`src/rtl/pair_triple_monitor_pkg.sv`:
```
// Shared types and helpers for the pair/triple monitor: FSM state encoding and
// a width-aware saturating increment.
package pair_triple_monitor_pkg;

  typedef logic [1:0] state_t;

  localparam state_t StIdle  = 2'd0;
  localparam state_t StRun   = 2'd1;
  localparam state_t StAlarm = 2'd2;

  // Increment v, holding at the all-ones value of a w-bit counter (w <= 31).
  function automatic logic [31:0] sat_inc(input logic [31:0] v, input int unsigned w);
    logic [31:0] max_val;
    max_val = (32'd1 << w) - 32'd1;
    return (v >= max_val) ? max_val : v + 32'd1;
  endfunction

endpackage

```
`src/rtl/pair_triple_monitor_det.sv`:
```
// Gate-level 2-of-3 majority detector; the AND/OR form keeps the usual
// x-propagation (known when two inputs already decide the result).
module pair_triple_monitor_det (
  input  logic in0,
  input  logic in1,
  input  logic in2,
  output logic det
);

  assign det = (in0 & in1) | (in0 & in2) | (in1 & in2);

endmodule

```
`src/rtl/pair_triple_monitor.sv`:
```
// Counts consecutive and total majority detections and raises a registered
// alarm once the consecutive run reaches RUN_LEN.
module pair_triple_monitor
  import pair_triple_monitor_pkg::*;
#(
  parameter int unsigned RUN_LEN = 3,
  parameter int unsigned CNT_W   = 8
) (
  input  logic             clk,
  input  logic             rst,
  input  logic             en,
  input  logic             clear,
  input  logic             in0,
  input  logic             in1,
  input  logic             in2,
  output logic             det,
  output logic [CNT_W-1:0] run_count,
  output logic [CNT_W-1:0] total_count,
  output logic             alarm,
  output logic             alarm_rise
);

  logic [CNT_W-1:0] run_q, run_d;
  logic [CNT_W-1:0] total_q, total_d;
  state_t           state_q, state_d;
  logic             alarm_q, alarm_d;
  logic             rise_q, rise_d;

  pair_triple_monitor_det u_det (
    .in0 (in0),
    .in1 (in1),
    .in2 (in2),
    .det (det)
  );

  always_comb begin
    run_d   = run_q;
    total_d = total_q;
    state_d = state_q;
    alarm_d = alarm_q;
    rise_d  = rise_q;
    if (clear) begin
      run_d   = '0;
      total_d = '0;
      state_d = StIdle;
      alarm_d = 1'b0;
      rise_d  = 1'b0;
    end else if (en) begin
      if (det) begin
        run_d   = CNT_W'(sat_inc(32'(run_q), CNT_W));
        total_d = CNT_W'(sat_inc(32'(total_q), CNT_W));
      end else begin
        run_d = '0;
      end
      // State follows the next run count, so it never steps back from ALARM to RUN.
      if (run_d == '0) begin
        state_d = StIdle;
      end else if (32'(run_d) < RUN_LEN) begin
        state_d = StRun;
      end else begin
        state_d = StAlarm;
      end
      alarm_d = (state_d == StAlarm);
      rise_d  = (state_d == StAlarm) && (state_q != StAlarm);
    end else begin
      rise_d = 1'b0;
    end
  end

  always_ff @(posedge clk) begin
    if (rst) begin
      run_q   <= '0;
      total_q <= '0;
      state_q <= StIdle;
      alarm_q <= 1'b0;
      rise_q  <= 1'b0;
    end else begin
      run_q   <= run_d;
      total_q <= total_d;
      state_q <= state_d;
      alarm_q <= alarm_d;
      rise_q  <= rise_d;
    end
  end

  assign run_count   = run_q;
  assign total_count = total_q;
  assign alarm       = alarm_q;
  assign alarm_rise  = rise_q;

endmodule
```
`config.mk`:
```
export PLATFORM = ihp-sg13g2
export DESIGN_NAME = pair_triple_monitor
export DESIGN_NICKNAME = d
export VERILOG_FILES = /design/src/rtl/pair_triple_monitor_pkg.sv /design/src/rtl/pair_triple_monitor_det.sv /design/src/rtl/pair_triple_monitor.sv
export SDC_FILE = /design/constraint.sdc
export NUM_CORES = 1
export LEC_CHECK = 0
export ABC_AREA = 1
export BUFFER_PORTS_ARGS = -buffer_cell sg13g2_buf_2
export CAP_MARGIN = 20
export CORE_AREA = 18 18 81 84
export CTS_BUF_LIST = sg13g2_buf_4
export CTS_CLUSTER_DIAMETER = 50
export DETAILED_ROUTE_END_ITERATION = 12
export DIE_AREA = 0 0 99 102
export PLACE_DENSITY_LB_ADDON = 0.25
export SETUP_SLACK_MARGIN = 0.2
export SYNTH_ARGS = -nofsm -noshare
export SYNTH_HDL_FRONTEND = slang
export SYNTH_SLANG_ARGS = --single-unit
export TNS_END_PERCENT = 20
```
`constraint.sdc`:
```
create_clock -name clk -period 1.2 [get_ports clk]
set_clock_uncertainty 0.1 [all_clocks]
set_input_delay 0.18 -clock clk [delete_from_list [all_inputs] [get_ports clk]]
set_output_delay 0.18 -clock clk [all_outputs]
set_load 0.02 [all_outputs]
```
`ihp-sg13g2_excerpts/config.mk`:
```
# Excerpt of ihp-sg13g2/config.mk
# A value set with ?= is a default, which the design's own settings replace.
export DONT_USE_CELLS += \
sg13g2_lgcp_1 \
sg13g2_sighold \
sg13g2_slgcp_1 \
sg13g2_dfrbp_2
export MIN_ROUTING_LAYER    ?= Metal2
export MAX_ROUTING_LAYER    ?= Metal5
```
`ihp-sg13g2_excerpts/tech.lef`:
```
# Excerpt of ihp-sg13g2/lef/sg13g2_tech.lef
LAYER Metal2
  TYPE ROUTING ;
  DIRECTION VERTICAL ;
  PITCH 0.48 ;
  WIDTH 0.20 ;
END Metal2
LAYER Metal3
  TYPE ROUTING ;
  DIRECTION HORIZONTAL ;
  PITCH 0.42 ;
  WIDTH 0.20 ;
END Metal3
LAYER Metal4
  TYPE ROUTING ;
  DIRECTION VERTICAL ;
  PITCH 0.48 ;
  WIDTH 0.20 ;
END Metal4
LAYER Metal5
  TYPE ROUTING ;
  DIRECTION HORIZONTAL ;
  PITCH 0.42 ;
  WIDTH 0.20 ;
END Metal5
# Excerpt of ihp-sg13g2/lef/sg13g2_stdcell.lef
SITE CoreSite
  CLASS CORE ;
  SIZE 0.48 BY 3.78 ;
END CoreSite
```
`ihp-sg13g2_excerpts/setRC.tcl`:
```
# Excerpt of ihp-sg13g2/setRC.tcl
# kohm/um and pF/um, for estimates until the routed wires are extracted.
set_layer_rc -layer Metal2 -resistance 2.53519E-03 -capacitance 1.69121E-04
set_layer_rc -layer Metal3 -resistance 1.54329E-03 -capacitance 1.82832E-04
set_layer_rc -layer Metal4 -resistance 6.31424E-04 -capacitance 1.66454E-04
set_layer_rc -layer Metal5 -resistance 6.84051E-04 -capacitance 8.57431E-05
set_wire_rc -signal -resistance 2.07259E-03 -capacitance 1.73072E-04
set_wire_rc -clock -resistance 2.48603E-03 -capacitance 1.44812E-04
```
`ihp-sg13g2_excerpts/cells.lib`:
```
/* Parts of the Liberty data used for synthesis and timing (excerpt, values as in the source).
   Cells: for some kinds of gate, the type with the most total area after synthesis of the first
   run. It also covers part of the worst setup path after synthesis of the first run. Delay tables
   are given for some arcs of that path. The other tables are samples, cut to their first index
   points. Everything else is left out. */
/* ihp-sg13g2/lib/sg13g2_stdcell_typ_1p20V_25C.lib */
library (sg13g2_stdcell_typ_1p20V_25C) {
  delay_model : table_lookup;
  capacitive_load_unit (1,pf);
  leakage_power_unit : "1pW";
  time_unit : "1ns";
  voltage_unit : "1V";
  nom_temperature : 25;
  nom_voltage : 1.2;
  operating_conditions (sg13g2_stdcell_typ_1p20V_25C) {
    process : 1;
    temperature : 25;
    voltage : 1.2;
  }
  power_lut_template (POWER_7x7ds1) {
    variable_1 : input_transition_time;
    variable_2 : total_output_net_capacitance;
  }
  lu_table_template (TIMING_DELAY_7x7ds1) {
    variable_1 : input_net_transition;
    variable_2 : total_output_net_capacitance;
  }
  power_lut_template (passive_POWER_7x1ds1) {
    variable_1 : input_transition_time;
  }
  cell (sg13g2_a21oi_1) {
    area : 9.072;
    cell_leakage_power : 114.477;
    pin (Y) {
      direction : "output";
      function : "!((A1*A2)+B1)";
    }
    pin (A1) {
      direction : "input";
      capacitance : 0.00301392;
    }
    pin (A2) {
      direction : "input";
      capacitance : 0.00304949;
    }
    pin (B1) {
      direction : "input";
      capacitance : 0.00287829;
    }
  }
  cell (sg13g2_dfrbpq_1) {
    area : 48.9888;
    cell_leakage_power : 510.516;
    pin (Q) {
      direction : "output";
      function : "IQ";
      timing () {
        related_pin : "CLK";
        timing_sense : non_unate;
        timing_type : rising_edge;
        cell_rise (TIMING_DELAY_7x7ds1) {
          index_1 ("0.0186, 0.0966, 0.174, 0.3294, 0.6408, 1.263, 2.5074");
          index_2 ("0.001, 0.0234, 0.039, 0.0648, 0.108, 0.18, 0.3");
          values ( \
            "0.156312, 0.221556, 0.264872, 0.336742, 0.456284, 0.655461, 0.98727", \
            "0.193883, 0.259702, 0.303134, 0.374646, 0.494267, 0.693571, 1.02603", \
            "0.219552, 0.28525, 0.328671, 0.400172, 0.519756, 0.718981, 1.05283", \
            "0.258003, 0.323679, 0.367198, 0.438686, 0.558207, 0.75734, 1.0894", \
            "0.313349, 0.378983, 0.422406, 0.494019, 0.613563, 0.812697, 1.14462", \
            "0.389671, 0.455303, 0.498808, 0.570266, 0.689911, 0.889149, 1.22102", \
            "0.492522, 0.55849, 0.601935, 0.673454, 0.793027, 0.992345, 1.32417" \
          );
        }
      }
    }
    pin (CLK) {
      direction : "input";
      capacitance : 0.00276968;
      internal_power () {
        rise_power (passive_POWER_7x1ds1) {
          index_1 ("0.0186, 0.0966");
          values ( \
            "0.0110468, 0.0106605" \
          );
        }
      }
    }
    pin (D) {
      direction : "input";
      capacitance : 0.00141962;
    }
    pin (RESET_B) {
      direction : "input";
      capacitance : 0.00508666;
    }
    ff (IQ,IQN) {
      clear : "RESET_B'";
      clocked_on : "CLK";
      next_state : "D";
    }
  }
  cell (sg13g2_nand2_1) {
    area : 7.2576;
    cell_leakage_power : 81.2456;
    pin (Y) {
      direction : "output";
      function : "!(A*B)";
      timing () {
        related_pin : "A";
        timing_sense : negative_unate;
        timing_type : combinational;
        cell_fall (TIMING_DELAY_7x7ds1) {
          index_1 ("0.0186, 0.0966, 0.174, 0.3294, 0.6408, 1.263, 2.5074");
          index_2 ("0.001, 0.0234, 0.039, 0.0648, 0.108, 0.18, 0.3");
          values ( \
            "0.0301493, 0.124142, 0.187883, 0.29313, 0.469409, 0.762919, 1.25192", \
            "0.0529312, 0.165599, 0.230177, 0.335584, 0.511926, 0.805905, 1.2946", \
            "0.0657727, 0.201198, 0.27019, 0.377409, 0.55381, 0.84744, 1.33675", \
            "0.083334, 0.257155, 0.338092, 0.455491, 0.636576, 0.930417, 1.41947", \
            "0.108238, 0.339725, 0.442995, 0.58445, 0.789091, 1.09727, 1.58804", \
            "0.142924, 0.458353, 0.594399, 0.778627, 1.03151, 1.38982, 1.91688", \
            "0.191579, 0.617376, 0.80621, 1.05328, 1.38733, 1.84044, 2.47157" \
          );
        }
      }
      internal_power () {
        related_pin : "B";
        rise_power (POWER_7x7ds1) {
          index_1 ("0.0186, 0.0966, 0.174");
          index_2 ("0.001, 0.0234, 0.039");
          values ( \
            "0.00191815, 0.00206323, 0.00203896", \
            "0.00176814, 0.00192937, 0.00193448", \
            "0.00188254, 0.00186873, 0.00190522" \
          );
        }
      }
    }
    pin (A) {
      direction : "input";
      capacitance : 0.00288593;
    }
    pin (B) {
      direction : "input";
      capacitance : 0.00297812;
    }
  }
  cell (sg13g2_nor2_1) {
    area : 7.2576;
    cell_leakage_power : 82.9235;
    pin (Y) {
      direction : "output";
      function : "!(A+B)";
    }
    pin (A) {
      direction : "input";
      capacitance : 0.00304068;
    }
    pin (B) {
      direction : "input";
      capacitance : 0.00291906;
    }
  }
  cell (sg13g2_nor3_2) {
    area : 16.3296;
    pin (Y) {
      direction : "output";
      function : "!(A+B+C)";
      timing () {
        related_pin : "C";
        timing_sense : negative_unate;
        timing_type : combinational;
        cell_rise (TIMING_DELAY_7x7ds1) {
          index_1 ("0.0186, 0.0966, 0.174, 0.3294, 0.6408, 1.263, 2.5074");
          index_2 ("0.001, 0.0468, 0.078, 0.1296, 0.216, 0.36, 0.6");
          values ( \
            "0.0462979, 0.253526, 0.390759, 0.617562, 0.997037, 1.62928, 2.68308", \
            "0.0695274, 0.282839, 0.420789, 0.648393, 1.02916, 1.66096, 2.71514", \
            "0.0837911, 0.313448, 0.451341, 0.678827, 1.05892, 1.69223, 2.74592", \
            "0.103388, 0.372808, 0.514885, 0.74282, 1.1224, 1.75539, 2.80949", \
            "0.131708, 0.469908, 0.631673, 0.872589, 1.25616, 1.88833, 2.94145", \
            "0.171893, 0.606864, 0.806901, 1.08925, 1.50625, 2.1514, 3.20189", \
            "0.229713, 0.794729, 1.05377, 1.40776, 1.91268, 2.63493, 3.73142" \
          );
        }
      }
    }
    pin (A) {
      direction : "input";
      capacitance : 0.00575969;
    }
    pin (B) {
      direction : "input";
      capacitance : 0.0057518;
    }
    pin (C) {
      direction : "input";
      capacitance : 0.00557185;
    }
  }
  cell (sg13g2_xnor2_1) {
    area : 14.5152;
    cell_leakage_power : 194.767;
    pin (Y) {
      direction : "output";
      function : "!(A^B)";
    }
    pin (A) {
      direction : "input";
      capacitance : 0.00562179;
    }
    pin (B) {
      direction : "input";
      capacitance : 0.00508831;
    }
  }
}
```
* Cells and area after synthesis of the first run, for the excerpt's cell types
** Cells by type
- dfrbpq_1 :: count 19, area of all instances 930.8 µm²
- nand2_1 :: count 26, area of all instances 188.7 µm²
- a21oi_1 :: count 15, area of all instances 136.1 µm²
- xnor2_1 :: count 8, area of all instances 116.1 µm²
- nor2_1 :: count 15, area of all instances 108.9 µm²
- nor3_2 :: count 2, area of all instances 32.7 µm²
- types not in the excerpt (13) :: count 40, area of all instances 322.8 µm²
- all cells :: count 125, area of all instances 1836.0 µm²

* Slew, load and delay along the worst setup path after synthesis of the first run
Ideal clock, no wire load.
** Launch
- Path type :: register to register
- Clock arrival at the launching flip-flop :: 0.0000 ns
** Arcs
- dfrbpq_1 :: arc CLK -> Q, edges rise -> rise, slew at the input 0.0000 ns, fanout 6, output load 0.0378 pF, arc delay 0.2524 ns, arrival at the output 0.2524 ns
- nand3_1 :: arc A -> Y, edges rise -> fall, slew at the input 0.1608 ns, fanout 4, output load 0.0165 pF, arc delay 0.1962 ns, arrival at the output 0.4486 ns
- nor3_2 :: arc C -> Y, edges fall -> rise, slew at the input 0.1732 ns, fanout 4, output load 0.0132 pF, arc delay 0.1448 ns, arrival at the output 0.5934 ns
- nand4_1 :: arc A -> Y, edges rise -> fall, slew at the input 0.1376 ns, fanout 6, output load 0.0171 pF, arc delay 0.2322 ns, arrival at the output 0.8256 ns
- nand2_1 :: arc A -> Y, edges fall -> rise, slew at the input 0.2270 ns, fanout 2, output load 0.0059 pF, arc delay 0.0852 ns, arrival at the output 0.9109 ns
- nand2_1 :: arc A -> Y, edges rise -> fall, slew at the input 0.0706 ns, fanout 1, output load 0.0028 pF, arc delay 0.0541 ns, arrival at the output 0.9650 ns
- nor2b_1 :: arc A -> Y, edges fall -> rise, slew at the input 0.0512 ns, fanout 1, output load 0.0030 pF, arc delay 0.0572 ns, arrival at the output 1.0222 ns
- nor2b_1 :: arc A -> Y, edges rise -> fall, slew at the input 0.0501 ns, fanout 1, output load 0.0029 pF, arc delay 0.0356 ns, arrival at the output 1.0578 ns
- nand2_1 :: arc B -> Y, edges fall -> rise, slew at the input 0.0242 ns, fanout 1, output load 0.0057 pF, arc delay 0.0419 ns, arrival at the output 1.0997 ns
- nand2_2 :: arc A -> Y, edges rise -> fall, slew at the input 0.0373 ns, fanout 3, output load 0.0110 pF, arc delay 0.0558 ns, arrival at the output 1.1555 ns
- and2_1 :: arc A -> X, edges fall -> fall, slew at the input 0.0477 ns, fanout 1, output load 0.0014 pF, arc delay 0.0700 ns, arrival at the output 1.2255 ns
** At the end point
- Data arrival time :: 1.2255 ns
- Data required time :: 0.9833 ns
- Path slack :: -0.2422 ns

==> results.ini, run 1 <==
[placed_design]
place_area_sq_um = 2390
place_hpwl_um = 3030
io_buffers = 25
dp_slack_ns = -0.0954
gp_congestion = 0.515

[setup_path]
startpoint_type = flop
critPathBufInv = 1
required_ns = 1.17
cp-end-kind = flop
rrSetupSlack_ns = -0.08
worstSetupPathType = flop to flop
crit_top_cell = nand2_2
arrival_ns = 1.25
rr_startpoint = run_count[2]
slowest_stage = dfrbpq_2
r2r-end = state_q[1]
crit_family = simple AND/OR/NAND/NOR gates
critPathMaxFanout = 5
worstPathCellList = nand3_1 > nor3_2 > nand4_1 > buf_4 > nand2_2 > nand2_2 > nor2b_1 > nor2b_1 > nand2_1 > nand2_2 > a21oi_2
cpPeakStageDelay_ns = 0.19
rr_worst_depth = 11

[routing]
ant_nets = 0
drtIter0Drc = 92
drt-metal2-wl_um = 2240
viasPerCell = 5.03
wl_per_cell_um = 18.6
drc_errors = 0
wl_metal4_um = 73
metal3_length_um = 1420
drt_pass1_iterations = 4
vias = 1011
drt_wl_total_um = 3740

[yosys]
synth_common_cells = nand2_1, dfrbpq_1, a21oi_1, nor2_1, inv_1
yosys.area.top_type_share = 0.507
yosys-top-cells-area = dfrbpq_1, nand2_1, a21oi_1, xnor2_1, nor2_1
synth.ff_latch_count = 19
ys_warn_count = 1
ys_seq_area_frac = 0.507
ys_types = 19
syn_area_per_cell_sq_um = 14.7
synth_area_sq_um = 1840
syn-instance-count = 125
synth_top_area_cell = dfrbpq_1
synth.most_common_cell = nand2_1
synth_flop_cell = dfrbpq_1

[layout]
nNetsFinal = 207
fin_area_sq_um = 2570
fillers = 221
final_layout_size_suffix_gt1_frac = 0.308
syn_to_final_growth_pct = 39.8
diodes = 0

[timing]
max-slew-margin-rel = 0.917
finalCriticalPeriod_ns = 1.28
setup_tns_ns = -0.225
setup_viol = 3
rsz0062_at_grt = yes
drv_fanout = 0
slew_viol_final = 0
clock.fmax_mhz = 782
tightestPinTransition_ns = 0.208
finalCritPeriodShare = 1.07
hold_viol_final = 0
setup_ws_ns = -0.0781

[worst_hold_path]
hold_path.startpoint = en
hold_depth = 3
holdPathEnd = alarm_rise
hold_path.class = input pin to flop

[global_route]
grt_pass1_wl_um = 6210
track_usage = 0.0560
grt_pass1_vias = 1031
grt_max_degree = 9
gr-total-overflow = 0
antenna_found_initial = 0

[clock_tree]
h-tree-depth = 2
clk_latency_ns = 0.19
clockBufferDepth = 2
cts_tree = built
postCtsSetupRepairBufs = 0
clock-root-buffer = buf_4
clock-sinks = 19
cts_hold_buf = 0
path_clk_slew_ns = 0.04
cts_inserted_buffers = 5

[floorplan]
die_y_um = 102
fp.dieW_um = 99
rows = 17
start_util = 0.458
ioPinCount = 26
core_sq_um = 4010
tap_cells = 0
die_area_sq_um = 10100

[run_status]
violations = negative setup slack
run_status = finished, violations left

[run]
drv_cap = 0

[pwr]
leakage_nw = 101
power_density_nw_per_um2 = 481
ir_drop_mv = 5.00
power_w = 0.00124

==> cell usage in the layout, fill, tap and decap left out, drive strengths merged <==
master / count
and2: 1
a21oi: 15
buf: 56
nor3: 4
nor2b: 3
nand2: 27
xnor2: 8
nor2: 16
tiehi: 19
nand2b: 2
dfrbpq: 19
inv: 17
o21ai: 4
a22oi: 5
nand4: 1
nand3: 4
==> worst min-delay path, delay by kind of cell <==
| family | cells | cell delay, ns |
|---|---|---|
| simple gates | 2 | 0.09 |
| buf+inv | 1 | 0.08 |
==> layout make-up <==
type                    instances  area, sq um  area share
clock buffers                   5         72.6      0.0283
clock inverters                 3         16.3     0.00636
inverters                      14         78.0      0.0304
multi-input cells              90          894       0.348
flip-flops and latches         19          940       0.366
tie cells                      19          138      0.0537
repair buffers                 51          428       0.167
==> layer usage <==
metal   vias up  share of wire  global-route usage
Metal1      554              -                   -
Metal2      433           0.60               0.155
Metal3       24           0.38              0.0769
Metal4        0          0.020                   0
Metal5        -              0                   0
==> power by group <==
part,switching (W),internal [W]
Combinational,0.0000434,0.0000208
Sequential,0.00000129,0.000861
Clock,0.000149,0.000161
==> kinds of logic (layout without fill, tap and decap cells) <==
logic type	count (synthesis)	after routing	share of synthesized area
XOR/XNOR	8	8	0.0632
buffers and inverters	15	73	0.0455
flip-flops	19	19	0.507
AO/OA/AOI/OAI	24	24	0.123
AND/OR/NAND/NOR	58	58	0.257
other	1	19	0.00395
==> stage by stage <==
step | std cells | util | hold WS (ns)
after floorplan | 143 | - | 0.176
after global placement | 193 | 0.596 | 0.197
after detailed placement | 193 | 0.596 | 0.191
after CTS | 201 | 0.635 | 0.0828
after global routing | 201 | 0.640 | 0.0831
final | 201 | 0.640 | 0.0872
==> worst max-delay path by stage <==
stage / startpoint / endpoint / slack [ns] / cells past startpoint
2_1_floorplan: run_count[0] / state_q[0] / -0.20 / 10
3_3_place_gp: run_count[0] / state_q[0] / -0.05 / 10
3_5_place_dp: run_count[0] / state_q[1] / -0.1 / 11
4_1_cts: run_count[2] / state_q[1] / -0.07 / 11
5_1_grt: run_count[2] / state_q[1] / -0.18 / 11
6_report: run_count[2] / state_q[1] / -0.08 / 11
==> timing repair <==
item / 4_1_cts / 5_1_grt
setup endpoints to repair: 17 / 19
gates resized for setup: 17 / 5
pin swaps: 17 / 8
==> registers in the layout, indices dropped and copies added, names as in the netlist <==
register	count
state_q	2
alarm_rise	1
run_count	8
total_count	8
Note: power is estimated with default switching activity, not from simulation.
==> run 2, diff against run 1 <==
- CTS_BUF_LIST: sg13g2_buf_4 -> unset
==> run 2 against run 1 <==
  * The run still ends with negative setup slack unresolved
  * Final area down 0.42%
  * Sequential power down 0.6%
  * Worst hold slack worse by 0.013 ns
  * Largest power group unchanged
==> results.ini, run 2 (synthesis results as in run 1) <==
[pwr]
leakage_nw = 100  ; was 101 nW
netSwitchingPower_w = 0.000189  ; was 0.000194 W
clockPowerShare = 0.211  ; was 0.250
power_frac_comb = 0.056  ; was 0.052
ir_drop_mv = 4.81  ; was 5.00 mV
p_int_w = 0.000981  ; was 0.00104 W
p_seq_frac = 0.733  ; was 0.698
power_density_nw_per_um2 = 458  ; was 481 nW/um^2
sw_frac_of_total = 0.161  ; was 0.157

[floorplan]
start_util = 0.458  ; unchanged
core_sq_um = 4010  ; unchanged
tap_cells = 0  ; unchanged
die_area_sq_um = 10100  ; unchanged
fp.dieW_um = 99  ; unchanged
rows = 17  ; unchanged
ioPinCount = 26  ; unchanged
die_y_um = 102  ; unchanged

[routing]
viasPerCell = 5.01  ; was 5.03
wl_metal4_um = 77  ; was 73 um
drt-metal2-wl_um = 2320  ; was 2240 um
ant_nets = 0  ; unchanged
wl_per_cell_um = 19.2  ; was 18.6 um
metal3_length_um = 1460  ; was 1420 um
drc_errors = 0  ; unchanged
drtIter0Drc = 63  ; was 92
drt_pass1_iterations = 4  ; unchanged
vias = 1008  ; was 1011
drt_wl_total_um = 3850  ; was 3740 um
dr.max_layer_used = Metal4  ; unchanged

[setup_path]
startpoint_type = flop  ; unchanged
critPathBufInv = 1  ; unchanged
crit_family = simple AND/OR/NAND/NOR gates  ; unchanged
worstSetupPathType = flop to flop  ; unchanged
cp-end-kind = flop  ; unchanged
critPathMaxFanout = 3  ; was 5
cpPeakStageDelay_ns = 0.19  ; about the same
worstPathCellList = nand3_1 > nor3_2 > buf_1 > xnor2_1 > nand2_2 > nand2_1 > nor2b_1 > nand2_1 > nand2_2 > and2_1  ; was nand3_1 > nor3_2 > nand4_1 > buf_4 > nand2_2 > nand2_2 > nor2b_1 > nor2b_1 > nand2_1 > nand2_2 > a21oi_2
arrival_ns = 1.28  ; was 1.25 ns
required_ns = 1.19  ; was 1.17 ns
slowest_stage = dfrbpq_2  ; unchanged

[timing]
setup_ws_ns = -0.0871  ; was -0.0781 ns
setup_viol = 3  ; unchanged
tightestPinTransition_ns = 0.237  ; was 0.208 ns
drv_fanout = 0  ; unchanged
hold_slack_ns = 0.0746  ; was 0.0872 ns
finalCriticalPeriod_ns = 1.29  ; was 1.28 ns
hold_viol_final = 0  ; unchanged
rsz0062_at_grt = yes  ; unchanged
finalCritPeriodShare = 1.07  ; about the same
slew_viol_final = 0  ; unchanged
max-slew-margin-rel = 0.905  ; was 0.917
clock.fmax_mhz = 777  ; was 782 MHz

[global_route]
grt_max_degree = 9  ; unchanged
antenna_found_initial = 0  ; unchanged
grt_pass1_vias = 1038  ; was 1031
grt_pass1_wl_um = 6300  ; was 6210 um
track_usage = 0.0572  ; was 0.0560
gr-total-overflow = 0  ; unchanged

[clock_tree]
postCtsSetupRepairBufs = 0  ; unchanged
cts_inserted_buffers = 5  ; unchanged
clk_latency_ns = 0.20  ; was 0.19 ns
clock-sinks = 19  ; unchanged
cts_hold_buf = 0  ; unchanged
h-tree-depth = 2  ; unchanged
clock-root-buffer = buf_2  ; was buf_4
cts_tree = built  ; unchanged
path_clk_slew_ns = 0.06  ; was 0.04 ns
clockBufferDepth = 2  ; unchanged

[placed_design]
place_hpwl_um = 3030  ; unchanged
io_buffers = 25  ; unchanged
dp_slack_ns = -0.0954  ; unchanged
gp_congestion = 0.515  ; unchanged

[layout]
final_layout_size_suffix_gt1_frac = 0.313  ; was 0.308
layout_common_cells = buf_2, buf_1, tiehi, nand2_1  ; was buf_2, buf_1, tiehi, nand2_1, inv_1
diodes = 0  ; unchanged
syn_to_final_growth_pct = 39.2  ; was 39.8%
nNetsFinal = 207  ; unchanged
layout_commonest_cell = buf_2  ; unchanged

[run_status]
violations = negative setup slack  ; unchanged
run_status = finished, violations left  ; unchanged

[worst_hold_path]
hold_path.class = input pin to flop  ; unchanged

[run]
drv_cap = 0  ; unchanged

## run 2: changes by cell type in the layout (fill, tap and decap cells not counted), sizes merged
cell	change
buf	+2
inv	-2
## run 2: worst register-to-register path, stage by stage (launching register included)
cell and delay, ns:
dfrbpq_2 0.19, nand3_1 0.11, nor3_2 0.12, buf_1 0.12, xnor2_1 0.11, nand2_2 0.08
nand2_1 0.04, nor2b_1 0.10, nand2_1 0.07, nand2_2 0.05, and2_1 0.08
## run 2: power groups by stage
| stage | logic, W | clock network [W] | registers (W) |
|---|---|---|---|
| 6_report | 0.0000652 | 0.000247 | 0.000857 |
| 5_1_grt | 0.0000725 | 0.000286 | 0.000854 |
| 4_1_cts | 0.0000635 | 0.000256 | 0.000856 |
| 3_5_place_dp | 0.0000601 | 0 | 0.000872 |
| 3_3_place_gp | 0.0000591 | 0 | 0.000872 |
| 2_1_floorplan | 0.0000293 | 0 | 0.000874 |
## run 2: area by class of cell
| type | count | area, sq um |
|---|---|---|
| Fill cell | 225 | 1450 |
| Multi-Input combinational cell | 90 | 909 |
| Timing Repair Buffer | 51 | 426 |
| Tie cell | 19 | 138 |
| Clock inverter | 1 | 5.44 |
| Clock buffer | 7 | 59.9 |
| Inverter | 14 | 78.0 |
| Sequential cell | 19 | 940 |
## run 2: worst paths after layout
kind,start,to,slack [ns],depth (start not counted)
max,run_count[2],state_q[0],-0.09,10
min,en,alarm_rise,0.07,3
max reg2reg,run_count[2],state_q[0],-0.09,10
min reg2reg,total_count[6],total_count[6],0.21,2
## run 2: routing by layer
metal / vias to the layer above / global-route usage
Metal1: 552 / -
Metal2: 444 / 0.163
Metal3: 12 / 0.0751
Metal4: 0 / 0
Metal5: - / 0
## run 2: repair_timing
item	4_1_cts	5_1_grt
setup endpoints to repair	19	19
endpoints found under the hold margin	0	0
gates resized for setup	17	6
pin swaps	16	11
## run 2: metrics by stage
| step | area, sq um | TNS (ns) | total power [W] | utilization | cells |
|---|---|---|---|---|---|
| after floorplan | 1970 | -0.726 | 0.000904 | - | 143 |
| after global placement | 2390 | -0.103 | 0.000931 | 0.596 | 193 |
| after detailed placement | 2390 | -0.303 | 0.000932 | 0.596 | 193 |
| after CTS | 2530 | -0.197 | 0.00118 | 0.631 | 201 |
| after global routing | 2560 | -0.898 | 0.00121 | 0.638 | 201 |
| final | 2560 | -0.235 | 0.00117 | 0.638 | 201 |
==> run 3, diff against run 2 <==
- BUFFER_PORTS_ARGS: -buffer_cell sg13g2_buf_2 -> unset
- DONT_BUFFER_PORTS: unset -> 1
==> run 3 against run 2 <==
  * The run ends with negative hold slack, negative setup slack unresolved
  * Worst hold slack got worse by 0.092 ns
  * Global-route usage decreased by 0.39 points
  * Final area shrank 9.7%
  * Combinational power is 23% lower
  * Critical path depth up 1
  * Routed wire length fell by 5.8%
  * Die area unchanged
  * Non-clock buffer count down 20
  * Core utilization is 6.2 points lower
  * First-iteration DRC count shrank 3.2%
  * Sequential power about the same
  * Critical endpoint is now alarm_rise
  * Highest routed layer is now Metal5
==> results.ini, run 3 (synthesis results as in run 1) <==
[run_status]
run_status = finished, violations left  ; unchanged
violations = negative hold slack, negative setup slack  ; was negative setup slack

[setup_path]
worstPathCellList = nand3_1 > nor3_2 > nand4_1 > buf_4 > nand2_2 > nand2_2 > nor2b_1 > nor2b_1 > nand2_1 > nand2_2 > nor3_2  ; was nand3_1 > nor3_2 > buf_1 > xnor2_1 > nand2_2 > nand2_1 > nor2b_1 > nand2_1 > nand2_2 > and2_1
arrival_ns = 1.22  ; was 1.28 ns
cp-end-kind = flop  ; unchanged
critPathMaxFanout = 5  ; was 3
worstSetupPathType = flop to flop  ; unchanged
required_ns = 1.17  ; was 1.19 ns
startpoint_type = flop  ; unchanged
crit_top_cell = nand2_2
slowest_stage = dfrbpq_2  ; unchanged
rr_startpoint = run_count[0]  ; was run_count[2]
rrSetupSlack_ns = -0.05  ; was -0.09 ns
cpPeakStageDelay_ns = 0.19  ; about the same
rr_worst_depth = 11  ; was 10
r2r-end = alarm_rise  ; was state_q[0]

[routing]
vias = 942  ; was 1008
ant_nets = 0  ; unchanged
drt-metal2-wl_um = 2080  ; was 2320 um
drc_errors = 0  ; unchanged
wl_metal4_um = 162  ; was 77 um
wl_per_cell_um = 20.1  ; was 19.2 um
viasPerCell = 5.20  ; was 5.01
metal3_length_um = 1380  ; was 1460 um
drt_pass1_iterations = 4  ; unchanged
drt_wl_total_um = 3630  ; was 3850 um
drtIter0Drc = 61  ; was 63

[floorplan]
rows = 17  ; unchanged
ioPinCount = 26  ; unchanged
core_sq_um = 4010  ; unchanged
tap_cells = 0  ; unchanged
start_util = 0.458  ; unchanged
fp.dieW_um = 99  ; unchanged
die_area_sq_um = 10100  ; unchanged
die_y_um = 102  ; unchanged

[global_route]
grt_pass1_wl_um = 5760  ; was 6300 um
track_usage = 0.0533  ; was 0.0572
metal4_usage = 0.00282  ; was 0
busiest_layer = Metal2  ; unchanged
grtUsagemetal3 = 0.0706  ; was 0.0751
grt_max_degree = 9  ; unchanged
gr-total-overflow = 0  ; unchanged
metal2_usage = 0.148  ; was 0.163
antenna_found_initial = 0  ; unchanged
grt_pass1_vias = 950  ; was 1038

[timing]
setup_ws_ns = -0.0521  ; was -0.0871 ns
finalCritPeriodShare = 1.04  ; was 1.07
setup_viol = 3  ; unchanged
rsz0062_at_grt = yes  ; unchanged
hold_slack_ns = -0.0177  ; was 0.0746 ns
drv_fanout = 0  ; unchanged
clock.fmax_mhz = 799  ; was 777 MHz
slew_viol_final = 0  ; unchanged
tightestPinTransition_ns = 0.202  ; was 0.237 ns
max-slew-margin-rel = 0.919  ; was 0.905
hold_viol_final = 2  ; was 0
finalCriticalPeriod_ns = 1.25  ; was 1.29 ns

[worst_hold_path]
hold_path.startpoint = en  ; unchanged
holdPathEnd = alarm_rise  ; unchanged
hold_path.class = input pin to flop  ; unchanged
hold_depth = 2  ; was 3

[clock_tree]
clock-root-buffer = buf_2  ; unchanged
clock-sinks = 19  ; unchanged
cts_inserted_buffers = 5  ; unchanged
cts_tree = built  ; unchanged
path_clk_slew_ns = 0.06  ; about the same
clk_latency_ns = 0.19  ; was 0.20 ns
clockBufferDepth = 2  ; unchanged
h-tree-depth = 2  ; unchanged

[layout]
diodes = 0  ; unchanged
register_area_sq_um = 936  ; was 940 sq um
layout_common_cells = buf_1, tiehi, nand2_1, dfrbpq_1, inv_1  ; was buf_2, buf_1, tiehi, nand2_1
layout_commonest_cell = buf_1  ; was buf_2
instances_no_fill = 181  ; was 201
nNetsFinal = 187  ; was 207
final_layout_size_suffix_gt1_frac = 0.144  ; was 0.313
fillers = 246  ; was 225
multi_input_area_sq_um = 856  ; was 909 sq um
syn_to_final_growth_pct = 25.7  ; was 39.2%

[placed_design]
place_hpwl_um = 2900  ; was 3030 um
dp_cells = 172  ; was 193
gp_congestion = 0.515  ; about the same
io_buffers = 0  ; was 25

[pwr]
power_w = 0.00115  ; was 0.00117 W
power_density_nw_per_um2 = 500  ; was 458 nW/um^2
leakage_nw = 110  ; was 100 nW
ir_drop_mv = 4.18  ; was 4.81 mV

[run]
drv_cap = 0  ; unchanged

run 3: cell count changes in the layout (fill, tap and decap cells not counted):
cell      before  now
a21oi_1        7   14
a21oi_2        8    1
buf_1         25   30
buf_2         32    7
dfrbpq_1      14   16
dfrbpq_2       5    3
inv_1         14   15
inv_2          1    0
nor3_1         0    2
nor3_2         4    2
run 3: final cells by class:
| cell class | instances | area share |
|---|---|---|
| clock inverters | 1 | 0.00236 |
| multi-input cells | 90 | 0.371 |
| inverters | 14 | 0.0330 |
| tie cells | 19 | 0.0597 |
| clock buffers | 7 | 0.0259 |
| flip-flops and latches | 19 | 0.406 |
| repair buffers | 31 | 0.102 |
run 3: timing repair:
item | in CTS | in global routing
setup buffers | 0 | 1
pin swaps | 5 | 3
gates resized for setup | 7 | 5
endpoints found under the hold margin | 3 | 3
endpoints found under the setup margin | 17 | 19
run 3: how the worst max path moves through the flow:
stage	slack [ns]	depth (start not counted)	end	start
after floorplan	-0.20	10	state_q[0]	run_count[0]
after global placement	-0.06	10	state_q[0]	run_count[0]
after detailed placement	-0.08	10	state_q[0]	run_count[0]
after CTS	-0.05	11	alarm_rise	run_count[0]
after global routing	-0.17	10	state_q[0]	run_count[0]
final	-0.05	11	alarm_rise	run_count[0]
run 3: layer usage:
layer | vias up | share of wire
Metal5 | - | 0.0011
Metal3 | 33 | 0.38
Metal2 | 392 | 0.57
Metal1 | 513 | -
Metal4 | 4 | 0.045
run 3: where the power goes:
| part | internal, W | switching [W] |
|---|---|---|
| Sequential | 0.000855 | 0.00000123 |
| Combinational | 0.0000120 | 0.0000381 |
| Clock | 0.000104 | 0.000143 |
| Total | 0.000971 | 0.000182 |
run 3: worst max-delay path: cells and delay by family (launching register included):
kind / cells / cell delay, ns
flops: 1 / 0.19
buf+inv: 1 / 0.13
simple gates: 10 / 0.71
run 3: per-stage QoR:
step / worst slack (ns) / TNS (ns) / instance area (sq um) / utilization / hold slack, ns
after global routing: -0.169 / -0.821 / 2310 / 0.576 / -0.0370
after floorplan: -0.202 / -0.726 / 1970 / - / 0.176
after global placement: -0.0607 / -0.123 / 2190 / 0.547 / 0.184
after detailed placement: -0.0788 / -0.189 / 2190 / 0.547 / 0.189
final: -0.0521 / -0.129 / 2310 / 0.576 / -0.0177
after CTS: -0.0452 / -0.125 / 2280 / 0.569 / -0.0266
